## config.mk

```make
export PLATFORM = ihp-sg13g2
export DESIGN_NAME = hazard_ctrl_unit
export DESIGN_NICKNAME = d
export VERILOG_FILES = /design/src/rtl/hazard_ctrl_unit.sv
export SDC_FILE = /design/constraint.sdc
export NUM_CORES = 1
export LEC_CHECK = 0
export BUFFER_PORTS_ARGS = -buffer_cell sg13g2_buf_2
export CAP_MARGIN = 30
export CORE_ASPECT_RATIO = 0.9
export CORE_MARGIN = 25
export CORE_UTILIZATION = 33
export CTS_CLUSTER_DIAMETER = 150
export DETAILED_ROUTE_END_ITERATION = 10
export GPL_ROUTABILITY_DRIVEN = 0
export MAX_ROUTING_LAYER = Metal4
export PLACE_DENSITY = 0.79
export SLEW_MARGIN = 20
export SYNTH_ARGS = -nofsm -noshare
export SYNTH_HDL_FRONTEND = slang
export SYNTH_SLANG_ARGS = --single-unit
```

## constraint.sdc

```tcl
create_clock -name clk -period 0.8 [get_ports clk]
set_input_delay 0.08 -clock clk [delete_from_list [all_inputs] [get_ports clk]]
set_output_delay 0.08 -clock clk [all_outputs]
set_load 0.05 [all_outputs]
```

## src/rtl/hazard_ctrl_unit.sv

```systemverilog
// rtl/hazard_ctrl_unit.sv - pipeline hazard/stall/forward controller; optional perf counters via HAZARD_PERF_CNT_EN
module hazard_ctrl_unit #(
  parameter int REG_AW     = 5,
  parameter int MULDIV_LAT = 4,
  parameter int CNT_W      = 32
) (
  input  logic              clk,
  input  logic              reset,
  input  logic [REG_AW-1:0] Rs1D,
  input  logic [REG_AW-1:0] Rs2D,
  input  logic [REG_AW-1:0] Rs1E,
  input  logic [REG_AW-1:0] Rs2E,
  input  logic [REG_AW-1:0] RdE,
  input  logic [1:0]        ResultSrcE,
  input  logic              PCSrcE,
  input  logic              MulDivE,
  input  logic [REG_AW-1:0] RdM,
  input  logic [REG_AW-1:0] RdW,
  input  logic              RegWriteM,
  input  logic              RegWriteW,
  input  logic              MemReqM,
  input  logic              MemReadyM,
  output logic              StallF,
  output logic              StallD,
  output logic              StallE,
  output logic              StallM,
  output logic              FlushD,
  output logic              FlushE,
  output logic              FlushM,
  output logic              FlushW,
  output logic [1:0]        ForwardAE,
  output logic [1:0]        ForwardBE,
  output logic              MulDivBusy,
  output logic [CNT_W-1:0]  StallCycles,
  output logic [CNT_W-1:0]  FlushCycles
);

  localparam int CntW = ($clog2(MULDIV_LAT) < 1) ? 1 : $clog2(MULDIV_LAT);
  localparam bit MdMulti = (MULDIV_LAT > 1);
  localparam logic [CntW-1:0] CntLoad = CntW'((MULDIV_LAT > 1) ? (MULDIV_LAT - 2) : 0);

  typedef enum logic {IDLE, BUSY} state_t;

  state_t          state, stateNext;
  logic [CntW-1:0] cnt, cntNext;
  logic            memStall, lwStall, mdStall;

  // Operand forwarding: M stage result has priority over W; x0 never forwards
  assign ForwardAE = (Rs1E != '0 && Rs1E == RdM && RegWriteM) ? 2'b10 :
                     (Rs1E != '0 && Rs1E == RdW && RegWriteW) ? 2'b01 : 2'b00;
  assign ForwardBE = (Rs2E != '0 && Rs2E == RdM && RegWriteM) ? 2'b10 :
                     (Rs2E != '0 && Rs2E == RdW && RegWriteW) ? 2'b01 : 2'b00;

  // Hazard sources; a taken branch in E discards the dependent instruction, so no load-use bubble
  assign memStall = MemReqM & ~MemReadyM;
  assign lwStall  = (ResultSrcE == 2'b01) & (RdE != '0) &
                    ((Rs1D == RdE) | (Rs2D == RdE)) & ~PCSrcE;

  assign StallM = memStall;
  assign FlushW = memStall;
  assign StallE = memStall | mdStall;
  assign StallD = StallE | lwStall;
  assign StallF = StallD;
  assign FlushM = mdStall & ~memStall;
  assign FlushE = ~StallE & (lwStall | PCSrcE);
  assign FlushD = ~StallE & PCSrcE;
  assign MulDivBusy = (state == BUSY);

  // Mul/div occupancy FSM state register; reset drops BUSY immediately
  always_ff @(posedge clk or posedge reset) begin
    if (reset) begin
      state <= IDLE;
      cnt   <= '0;
    end else begin
      state <= stateNext;
      cnt   <= cntNext;
    end
  end

  // Next state and mdStall; a memory wait freezes the countdown
  always_comb begin
    stateNext = state;
    cntNext   = cnt;
    mdStall   = 1'b0;
    case (state)
      IDLE: begin
        mdStall = MulDivE & MdMulti;
        if (MulDivE && MdMulti && !memStall) begin
          stateNext = BUSY;
          cntNext   = CntLoad;
        end
      end
      BUSY: begin
        mdStall = (cnt != '0);
        if (!memStall) begin
          if (cnt == '0) stateNext = IDLE;
          else           cntNext   = cnt - CntW'(1);
        end
      end
      default: stateNext = IDLE;
    endcase
  end

`ifdef HAZARD_PERF_CNT_EN
  logic [CNT_W-1:0] stallCnt, flushCnt;

  // Free-running wrap-around counts of front-end stall and E-flush cycles
  always_ff @(posedge clk or posedge reset) begin
    if (reset) begin
      stallCnt <= '0;
      flushCnt <= '0;
    end else begin
      if (StallF) stallCnt <= stallCnt + CNT_W'(1);
      if (FlushE) flushCnt <= flushCnt + CNT_W'(1);
    end
  end

  assign StallCycles = stallCnt;
  assign FlushCycles = flushCnt;
`else
  assign StallCycles = '0;
  assign FlushCycles = '0;
`endif

endmodule

```

==> summary.md, run 1 <==
| Metric | Value |
|---|---|
| Pint | 1080 uW |
| P_leak | 0.122 uW |
| Hold Vio Cnt, Final | 0 |
| Post-Syn Instances | 146 |
| Layout area overhead | 86.6% |
| Post-Route WL | 6920 um |
| Area contributors post-synth | buf_1 (31%), xnor2_1 (15%), xor2_1 (13%) |
| Post-layout minimum cycle time | 1050 ps |
| Detailed Place HPWL | 5660 um |
| Vias | 966 |
| DR iter-0 viols | 60 |
| Yosys reg bits | 3 |
| NumNets Final | 282 |
| Clk pwr share | 9.0% |
| I/O Buffers | 57 |
| Finished Cell Area | 0.00292 mm^2 |
| Non-filler instance count after layout | 236 |
| Die Area | 0.0142 mm^2 |
| Worst Skew | 0.0756 ps |
| Vias per cell | 4.09 |
| WL per Instance | 29.3 um |
| Top Metal Used | Metal4 |
| Largest net degree at the start of global routing | 6 |
| Worst-margin pin slew | 171 ps |
| Crit path kind | register to output pin |
| Placed Area | 0.00224 mm^2 |
| Switching Fraction | 48.9% |
| CTS Buf Count | 3 |
| Longest Clk Path Bufs | 2 |
| Clock Latency Late Sink | 150 ps |
| PD cells | 725 mW/mm^2 |
| Count of final setup violators | 10 |
| Psw | 1040 uW |
| Post-synthesis cell area | 0.00157 mm^2 |
| Vias in the first global route | 1055 |
| Share of the synthesized area in the top cell type | 30.6% |
| Cell total after placement | 222 |
| # Taps | 0 |
| Final core utilization | 67.2% |
| Die Y-Extent | 115 um |
| CTS root buffer | buf_4 |
| Failing checks | negative setup slack |
| Comb power frac | 74.9% |
| Fraction of layout cells with a size suffix above 1 | 36.4% |
| Worst path required time | 720 ps |
| Worst EP arrival | 970 ps |
| Starting Density | 36.0% |
| Initial antenna violation count | 0 |
| TritonCTS sink count | 3 |
| DRC Markers | 0 |
| Rows | 16 |
| H-tree levels | 1 |
| Worst slew margin | 93.2% |
| Clock Pin Slew Worst Setup and Hold Paths | 30 ps |
| DR WL Metal4 | 15 um |
| WL Metal3 | 2770 um |
| Status | finished with violations |
| Seq/Total Area, Yosys | 9.38% |
| First-pass GRT wire length | 9170 um |
| Setup WS post-layout | -253 ps |
| Top cell type by total area after synthesis | buf_1 |
| Synth Warn # | 1 |
| VDD IR max | 0.00425 V |
| Critical path endpoint category | output pin |
| Reg power frac | 16.0% |
| ANT nets after route | 0 |
| Max-Cap Viols | 0 |
| Max-fanout violation count | 0 |
| Hold_ws | 176 ps |
| Max Slew Vio Count | 0 |
| Overflow after GRT | 0 |
| I/O pin total | 122 |
| Die width | 123 um |
| RSZ-0062 raised after global routing | true |
| Fmax | 950 MHz |
| Core Box Area | 0.00435 mm^2 |
| Metal2 wire length | 4120 um |
| CTS tree | done |
| Antenna Cells | 0 |
| Tot GR Track Use | 8.49% |
| Crit start category | register |
| Netlist cell types | 24 |
| Crit Path Max Fanout | 3 |
| Final period utilization | 132% |
| Hold Path Class | input port to asynchronous set/reset pin |
| Mapped Avg Cell Area | 10.7 um^2 |
| Pre-antenna DRT Iters | 4 |
[power by group through the flow]
stage                     clock network [uW]  registers, uW  logic (uW)
final                                    192            340        1590
after global routing                     208            342        1690
after CTS                                198            334        1490
after detailed placement                   0            335        1230
after global placement                     0            337        1210
after floorplan                            0            390         871
[worst max-delay path: stages (launching register included)]
cell      delay [ps]
dfrbpq_1         180
o21ai_1          120
and3_2           180
buf_1             80
buf_1             70
o21ai_1           70
buf_4            130
[cells in the final DEF (no fill, tap or decap), types with 3 or more instances in the layout]
cell / count
nor4_2: 6
xor2_1: 14
inv_1: 4
o21ai_1: 6
buf_1: 23
buf_2: 38
a21oi_1: 3
nand4_1: 4
buf_8: 16
tielo: 64
nor3_1: 3
nor2_1: 3
xnor2_1: 16
buf_4: 7
buf_16: 8
[through the flow]
stage / total power [uW] / setup slack [ps] / TNS (ps)
2_1_floorplan: 1260 / -357 / -1390
3_3_place_gp: 1550 / -109 / -587
3_5_place_dp: 1570 / -117 / -710
4_1_cts: 2020 / -267 / -1540
5_1_grt: 2240 / -316 / -2060
6_report: 2120 / -253 / -1460
[path summary, 6_finish.rpt]
| path | startpoint | to | slack, ps | cells after the start |
|---|---|---|---|---|
| min | reset | cnt[0] | 180 | 2 |
| max in group asynchronous | reset | cnt[1] | 600 | 2 |
| min reg2reg | MulDivBusy | cnt[1] | 390 | 2 |
| min in group clk | MulDivE | MulDivBusy | 200 | 4 |
| max reg2reg | cnt[1] | cnt[0] | 0 | 6 |
| max | cnt[1] | StallD | -250 | 6 |
[timing repair]
action                     in CTS  in global routing
pin swaps                      20                 11
setup buffers                   7                  5
hold buffers                    0                  0
setup endpoints to repair      10                 11
resized for setup              35                 17
[cell usage after synthesis (all sizes together)]
cell type,number
a21oi,4
dfrbpq,3
nor2,3
buf,66
nand3,1
inv,6
xor2,14
o21ai,6
or4,1
tielo,1
xnor2,16
nand3b,1
nand4,4
nor2b,3
nor4,7
and3,1
nand2b,2
nor3,3
a22oi,1
nand2,3
[state kept, by name (all words and copies together) (netlist names)]
name / flops
MulDivBusy: 1
cnt: 2
[cell type report]
cell class                 instances  area, um^2
clock buffer                       3        43.5
clock inverter                     1        5.44
fill                             215        1430
inverter                           6        41.7
multi-input combinational         70         909
sequential                         3         151
tie                               64         464
timing repair buffer              89        1310
[logic make-up after synthesis]
family,Yosys count,synth area share [%]
xor gates and xnor gates,30,27.8
DFF,3,9.38
AOI/OAI and AO/OA,11,6.48
other,1,0.463
and+or+nand+nor,29,23.1
buffers and inverters,72,32.8
[per-layer routing]
| metal | vias to the layer above | global-route usage [%] |
|---|---|---|
| Metal4 | 0 | 0 |
| Metal3 | 6 | 9.15 |
| Metal1 | 529 | - |
| Metal2 | 431 | 16.1 |
| Metal5 | - | - |
Note: power is estimated with default switching activity, not from simulation.
==> run 2, diff against run 1 <==
CORE_MARGIN = unset   (was 25)
==> summary.md, run 2 (synthesis results as in run 1) <==
| Metric | Value |
|---|---|
| Status | finished with violations |
| Failing checks | negative setup slack |
| Layout area overhead | 75.0% |
| Reg power frac | 16.2% |
| DR WL Metal4 | 76 um |
| Die Y-Extent | 100 um |
| Setup WS post-layout | -242 ps |
| RSZ-0062 raised after global routing | true |
| Most frequent cells in the layout | tielo (64), buf_2 (41), buf_1 (23) |
| Cell total after placement | 223 |
| Top reg by flops | cnt |
| Hold Path Class | input port to register |
| Tot GR Track Use | 9.01% |
| Count of final setup violators | 10 |
| TritonCTS sink count | 3 |
| Longest Clk Path Bufs | 2 |
| Largest net degree at the start of global routing | 6 |
| Post-layout minimum cycle time | 1040 ps |
| Detailed Place HPWL | 4680 um |
| Fmax | 960 MHz |
| Core Box Area | 0.00435 mm^2 |
| DRC Markers | 0 |
| Pre-antenna DRT Iters | 7 |
| Worst Skew | 1.46 ps |
| Rows | 16 |
| DR iter-0 viols | 32 |
| Final period utilization | 130% |
| Crit Path Max Fanout | 4 |
| Hold-fix buffers, CTS | 0 |
| ANT nets after route | 0 |
| Die width | 108 um |
| First-pass GRT wire length | 7340 um |
| Initial antenna violation count | 0 |
| Post-Route WL | 5550 um |
| Vias in the first global route | 1031 |
| P_leak | 0.124 uW |
| Metal2 wire length | 3250 um |
| Psw | 1010 uW |
| Clock Pin Slew Worst Setup and Hold Paths | 30 ps |
| Crit start category | register |
| Critical path endpoint category | output pin |
| CTS tree | done |
| H-tree levels | 1 |
| NumNets Final | 279 |
| Worst slew margin | 93.2% |
| Switching Fraction | 49.7% |
| CTS root buffer | buf_4 |
| Max-Cap Viols | 0 |
| Pint | 1020 uW |
| I/O pin total | 122 |
| Hold_ws | 125 ps |
| Vias | 940 |
| Antenna Cells | 0 |
| Die Area | 0.0108 mm^2 |
| WL Metal3 | 2220 um |
| Vias per cell | 4.03 |
| # Taps | 0 |
| Overflow after GRT | 0 |
| CTS Buf Count | 3 |
| Hold Vio Cnt, Final | 0 |
| Worst path required time | 720 ps |
| Clock Latency Late Sink | 160 ps |
| Starting Density | 36.0% |
| Max reg flops | 2 |
| I/O Buffers | 57 |
| Non-filler instance count after layout | 233 |
| Crit path kind | register to output pin |
| Most common cell after layout, fill and taps aside | tielo |
| VDD IR max | 0.00475 V |
| PD cells | 742 mW/mm^2 |
| Max-fanout violation count | 0 |
| WL per Instance | 23.8 um |
| Clk pwr share | 9.7% |
| Max Slew Vio Count | 0 |
| Comb power frac | 74.1% |
| Fraction of layout cells with a size suffix above 1 | 35.2% |
| Worst-margin pin slew | 170 ps |
| Worst EP arrival | 960 ps |
run 2: cell types whose count changed in the layout (fill, tap and decap cells not counted):
| cell | delta |
|---|---|
| buf_2 | +3 |
| buf_16 | -3 |
| dfrbpq_1 | +1 |
| dfrbpq_2 | -1 |
| buf_8 | -3 |
run 2: path summary, 6_finish.rpt:
kind	slack (ps)	end	cells after the start	startpoint
setup reg to reg	0	cnt[0]	5	cnt[1]
hold / removal	120	MulDivBusy	3	MulDivE
max in group asynchronous	610	MulDivBusy	2	reset
min in group asynchronous	160	cnt[0]	2	reset
hold reg to reg	360	MulDivBusy	2	MulDivBusy
setup / recovery	-240	FlushE	5	cnt[1]
run 2: final cells by class:
type,instances,area [um^2]
clock inverters,1,5.44
flip-flops and latches,3,149
multi-input cells,70,909
clock buffers,3,43.5
inverters,6,41.7
fillers,239,1610
tie cells,64,464
repair buffers,86,1130
run 2: worst max-delay path, cell delays in order, from the launching register on:
cell and delay [ps]:
dfrbpq_1 170, o21ai_1 110, and3_2 180, nand3b_1 90
o21ai_1 110, buf_4 150
run 2: power by group through the flow:
stage | logic [uW] | clock network (uW) | registers (uW)
2_1_floorplan | 871 | 0 | 390
3_3_place_gp | 1210 | 0 | 332
3_5_place_dp | 1240 | 0 | 332
4_1_cts | 1460 | 197 | 331
5_1_grt | 1600 | 217 | 336
6_report | 1510 | 197 | 330
run 2: repair_timing:
| action | CTS | global route |
|---|---|---|
| resized for setup | 31 | 7 |
| pin swaps | 17 | 15 |
| setup buffers | 5 | 7 |
| gates cloned | 0 | 0 |
| setup endpoints to repair | 10 | 11 |
run 2: layer usage:
metal	up-vias	share of wire, %	global-route usage (%)
Metal5	-	0	-
Metal4	0	1.4	0
Metal3	15	40	9.14
Metal2	403	59	17.9
Metal1	522	-	-
run 2: metrics by stage:
step | setup TNS, ps | cell area, um^2 | worst slack (ps) | total power, uW | utilization, %
2_1_floorplan | -1390 | 2040 | -357 | 1260 | -
3_3_place_gp | -631 | 2250 | -101 | 1550 | 51.7
3_5_place_dp | -719 | 2250 | -121 | 1570 | 51.7
4_1_cts | -1410 | 2650 | -242 | 1990 | 61.0
5_1_grt | -1600 | 2740 | -297 | 2160 | 63.0
6_report | -1070 | 2740 | -242 | 2040 | 63.0
==> run 3, diff against run 2 <==
ABC_AREA = 1   (was unset)
MAX_ROUTING_LAYER = unset   (was Metal4)
PLACE_DENSITY = 0.78   (was 0.79)
==> summary.md, run 3 <==
| Metric | Value |
|---|---|
| Status | finished with violations |
| Failing checks | negative setup slack |
| Starting Density | 34.5% |
| Worst slew margin | 92.9% |
| CTS tree | done |
| # fillers | 272 |
| Vias | 1003 |
| Worst path required time | 720 ps |
| Post-synthesis cell area | 0.00164 mm^2 |
| Die Y-Extent | 102 um |
| Top-count cell post-synth | buf_1 |
| Most frequent cells in the layout | tielo (64), buf_2 (43), buf_1 (25) |
| CP max stage delay | 190 ps |
| Hold Path Class | input port to asynchronous set/reset pin |
| Crit start category | register |
| Post-layout minimum cycle time | 936 ps |
| Count of final setup violators | 10 |
| Tot GR Track Use | 6.45% |
| Worst Reg-to-Reg Cells | 7 |
| NumNets Final | 303 |
| RSZ-0062 raised after global routing | true |
| CTS Buf Count | 3 |
| Core Box Area | 0.00475 mm^2 |
| Rows | 17 |
| ANT nets after route | 0 |
| Vias per cell | 3.90 |
| Top cell type by total area after synthesis | buf_1 |
| Hold Vio Cnt, Final | 0 |
| DRC Markers | 0 |
| CTS root buffer | buf_4 |
| PD cells | 757 mW/mm^2 |
| Yosys reg bits | 3 |
| Critical path endpoint category | output pin |
| Synth Warn # | 1 |
| Worst EP arrival | 860 ps |
| Most common cell after layout, fill and taps aside | tielo |
| First-pass GRT wire length | 7790 um |
| Overflow after GRT | 0 |
| Worst Skew | 2.41 ps |
| Largest net degree at the start of global routing | 6 |
| Clock Pin Slew Worst Setup and Hold Paths | 30 ps |
| Longest Clk Path Bufs | 2 |
| # Taps | 0 |
| Post-Syn Instances | 171 |
| DR iter-0 viols | 35 |
| Pre-CTS WS | -69.0 ps |
| Share of the synthesized area in the top cell type | 29.2% |
| CP dominant cell by count | nand2_2 |
| Most used DFF post-synth | dfrbpq_1 |
| Die Area | 0.0111 mm^2 |
| Pre-antenna DRT Iters | 4 |
| Mapped Avg Cell Area | 9.59 um^2 |
| VDD IR max | 0.0127 V |
| Fraction of layout cells with a size suffix above 1 | 34.6% |
| Max Slew Vio Count | 0 |
| Area contributors post-synth | buf_1 (29%), nand2_1 (11%), xor2_1 (11%) |
| Setup WS post-layout | -136 ps |
| Hold-fix buffers, CTS | 0 |
| H-tree levels | 1 |
| Crit-path cells | inv_4 > nand2_2 > a21oi_2 > and2_2 > nand3_1 > nand2_2 > buf_8 |
| TritonCTS sink count | 3 |
| Leading cell types by count after synthesis | buf_1 (66), nand2_1 (24), inv_1 (14), xor2_1 (12), xnor2_1 (11) |
| Max-Cap Viols | 0 |
| Seq/Total Area, Yosys | 8.96% |
| Initial antenna violation count | 0 |
| I/O Buffers | 57 |
| Hold_ws | 166 ps |
| Worst-margin pin slew | 178 ps |
| P_leak | 0.145 uW |
| Netlist cell types | 23 |
| WL per Instance | 21.3 um |
| I/O pin total | 122 |
| Antenna Cells | 0 |
| Clock Latency Late Sink | 160 ps |
| Vias in the first global route | 1091 |
| Detailed Place HPWL | 4720 um |
| Cell at the slowest stage of the critical path | dfrbpq_2 |
| Post-Route WL | 5480 um |
| Die width | 109 um |
| Crit path kind | register to output pin |
| Max reg flops | 2 |
| Crit Path Max Fanout | 4 |
| Top reg by flops | cnt |
| Fmax | 1070 MHz |
| Final period utilization | 117% |
| Max-fanout violation count | 0 |
| Layout area overhead | 69.6% |
## run 3: cell types whose count changed in the layout (fill, tap and decap cells not counted), moves of 4 or more
| cell | before | now |
|---|---|---|
| nand3_1 | 1 | 5 |
| inv_2 | 2 | 6 |
| inv_1 | 4 | 9 |
| nand4_1 | 4 | 0 |
| nand2_1 | 2 | 21 |
| xnor2_1 | 16 | 11 |
| buf_4 | 7 | 3 |
## run 3: worst paths after layout
path / startpoint / slack (ps) / end
worst max-delay path: cnt[0] / -140 / FlushE
worst min-delay path: reset / 170 / MulDivBusy
worst max register to register: cnt[0] / 40 / cnt[0]
worst min register to register: cnt[1] / 370 / cnt[1]
max in group asynchronous: reset / 610 / cnt[1]
min in group clk: MulDivE / 210 / cnt[1]
## run 3: final cells by class
| type | instances | area (um^2) | share of cell area [%] |
|---|---|---|---|
| timing repair buffer | 85 | 1060 | 38.1 |
| multi-input combinational | 85 | 949 | 34.1 |
| tie | 64 | 464 | 16.7 |
| sequential | 3 | 151 | 5.41 |
| inverter | 16 | 109 | 3.91 |
| clock buffer | 3 | 43.5 | 1.57 |
| clock inverter | 1 | 5.44 | 0.196 |
## run 3: cells by family (layout without fill, tap and decap cells)
group,after synthesis,after routing,share of synthesized area [%]
AND/OR/NAND/NOR,52,52,29.2
AO/OA/AOI/OAI,10,10,6.08
other,1,64,0.442
XOR/XNOR,23,23,20.4
buffers and inverters,82,105,35.0
flip-flops,3,3,8.96
## run 3: timing repair
item / 4_1_cts / 5_1_grt
endpoints found under the hold margin: 0 / 0
setup endpoints to repair: 10 / 12
pin swaps: 12 / 12
resized for setup: 27 / 11
setup buffers: 11 / 3
## run 3: metal layers
metal	vias to the layer above	track usage (%)	routed length (um)
Metal4	0	0	34
Metal5	-	0	0
Metal3	10	8.20	1920
Metal2	411	19.1	3520
Metal1	582	-	-
## run 3: where the power goes
part	total [uW]	switching [uW]	internal, uW
sequential	349	35.0	314
clock	196	56.2	140
combinational	1560	953	608
total	2110	1040	1060
## run 3: metrics by stage
stage / setup TNS, ps / instances / instance area, um^2 / utilization [%] / power [uW]
after global routing: -1350 / 257 / 2780 / 58.6 / 2240
after floorplan: -727 / 234 / 2130 / - / 1280
after CTS: -788 / 258 / 2670 / 56.2 / 2050
final: -726 / 257 / 2780 / 58.6 / 2110
after global placement: -169 / 244 / 2310 / 48.6 / 1540
after detailed placement: -311 / 244 / 2310 / 48.6 / 1560
## run 3: worst max-delay path: cells and delay by family, from the launching register on
kind,cells,cell delay [ps]
AO/OA/AOI/OAI,1,70
buffers and inverters,2,120
flip-flops,1,190
AND/OR/NAND/NOR,4,320
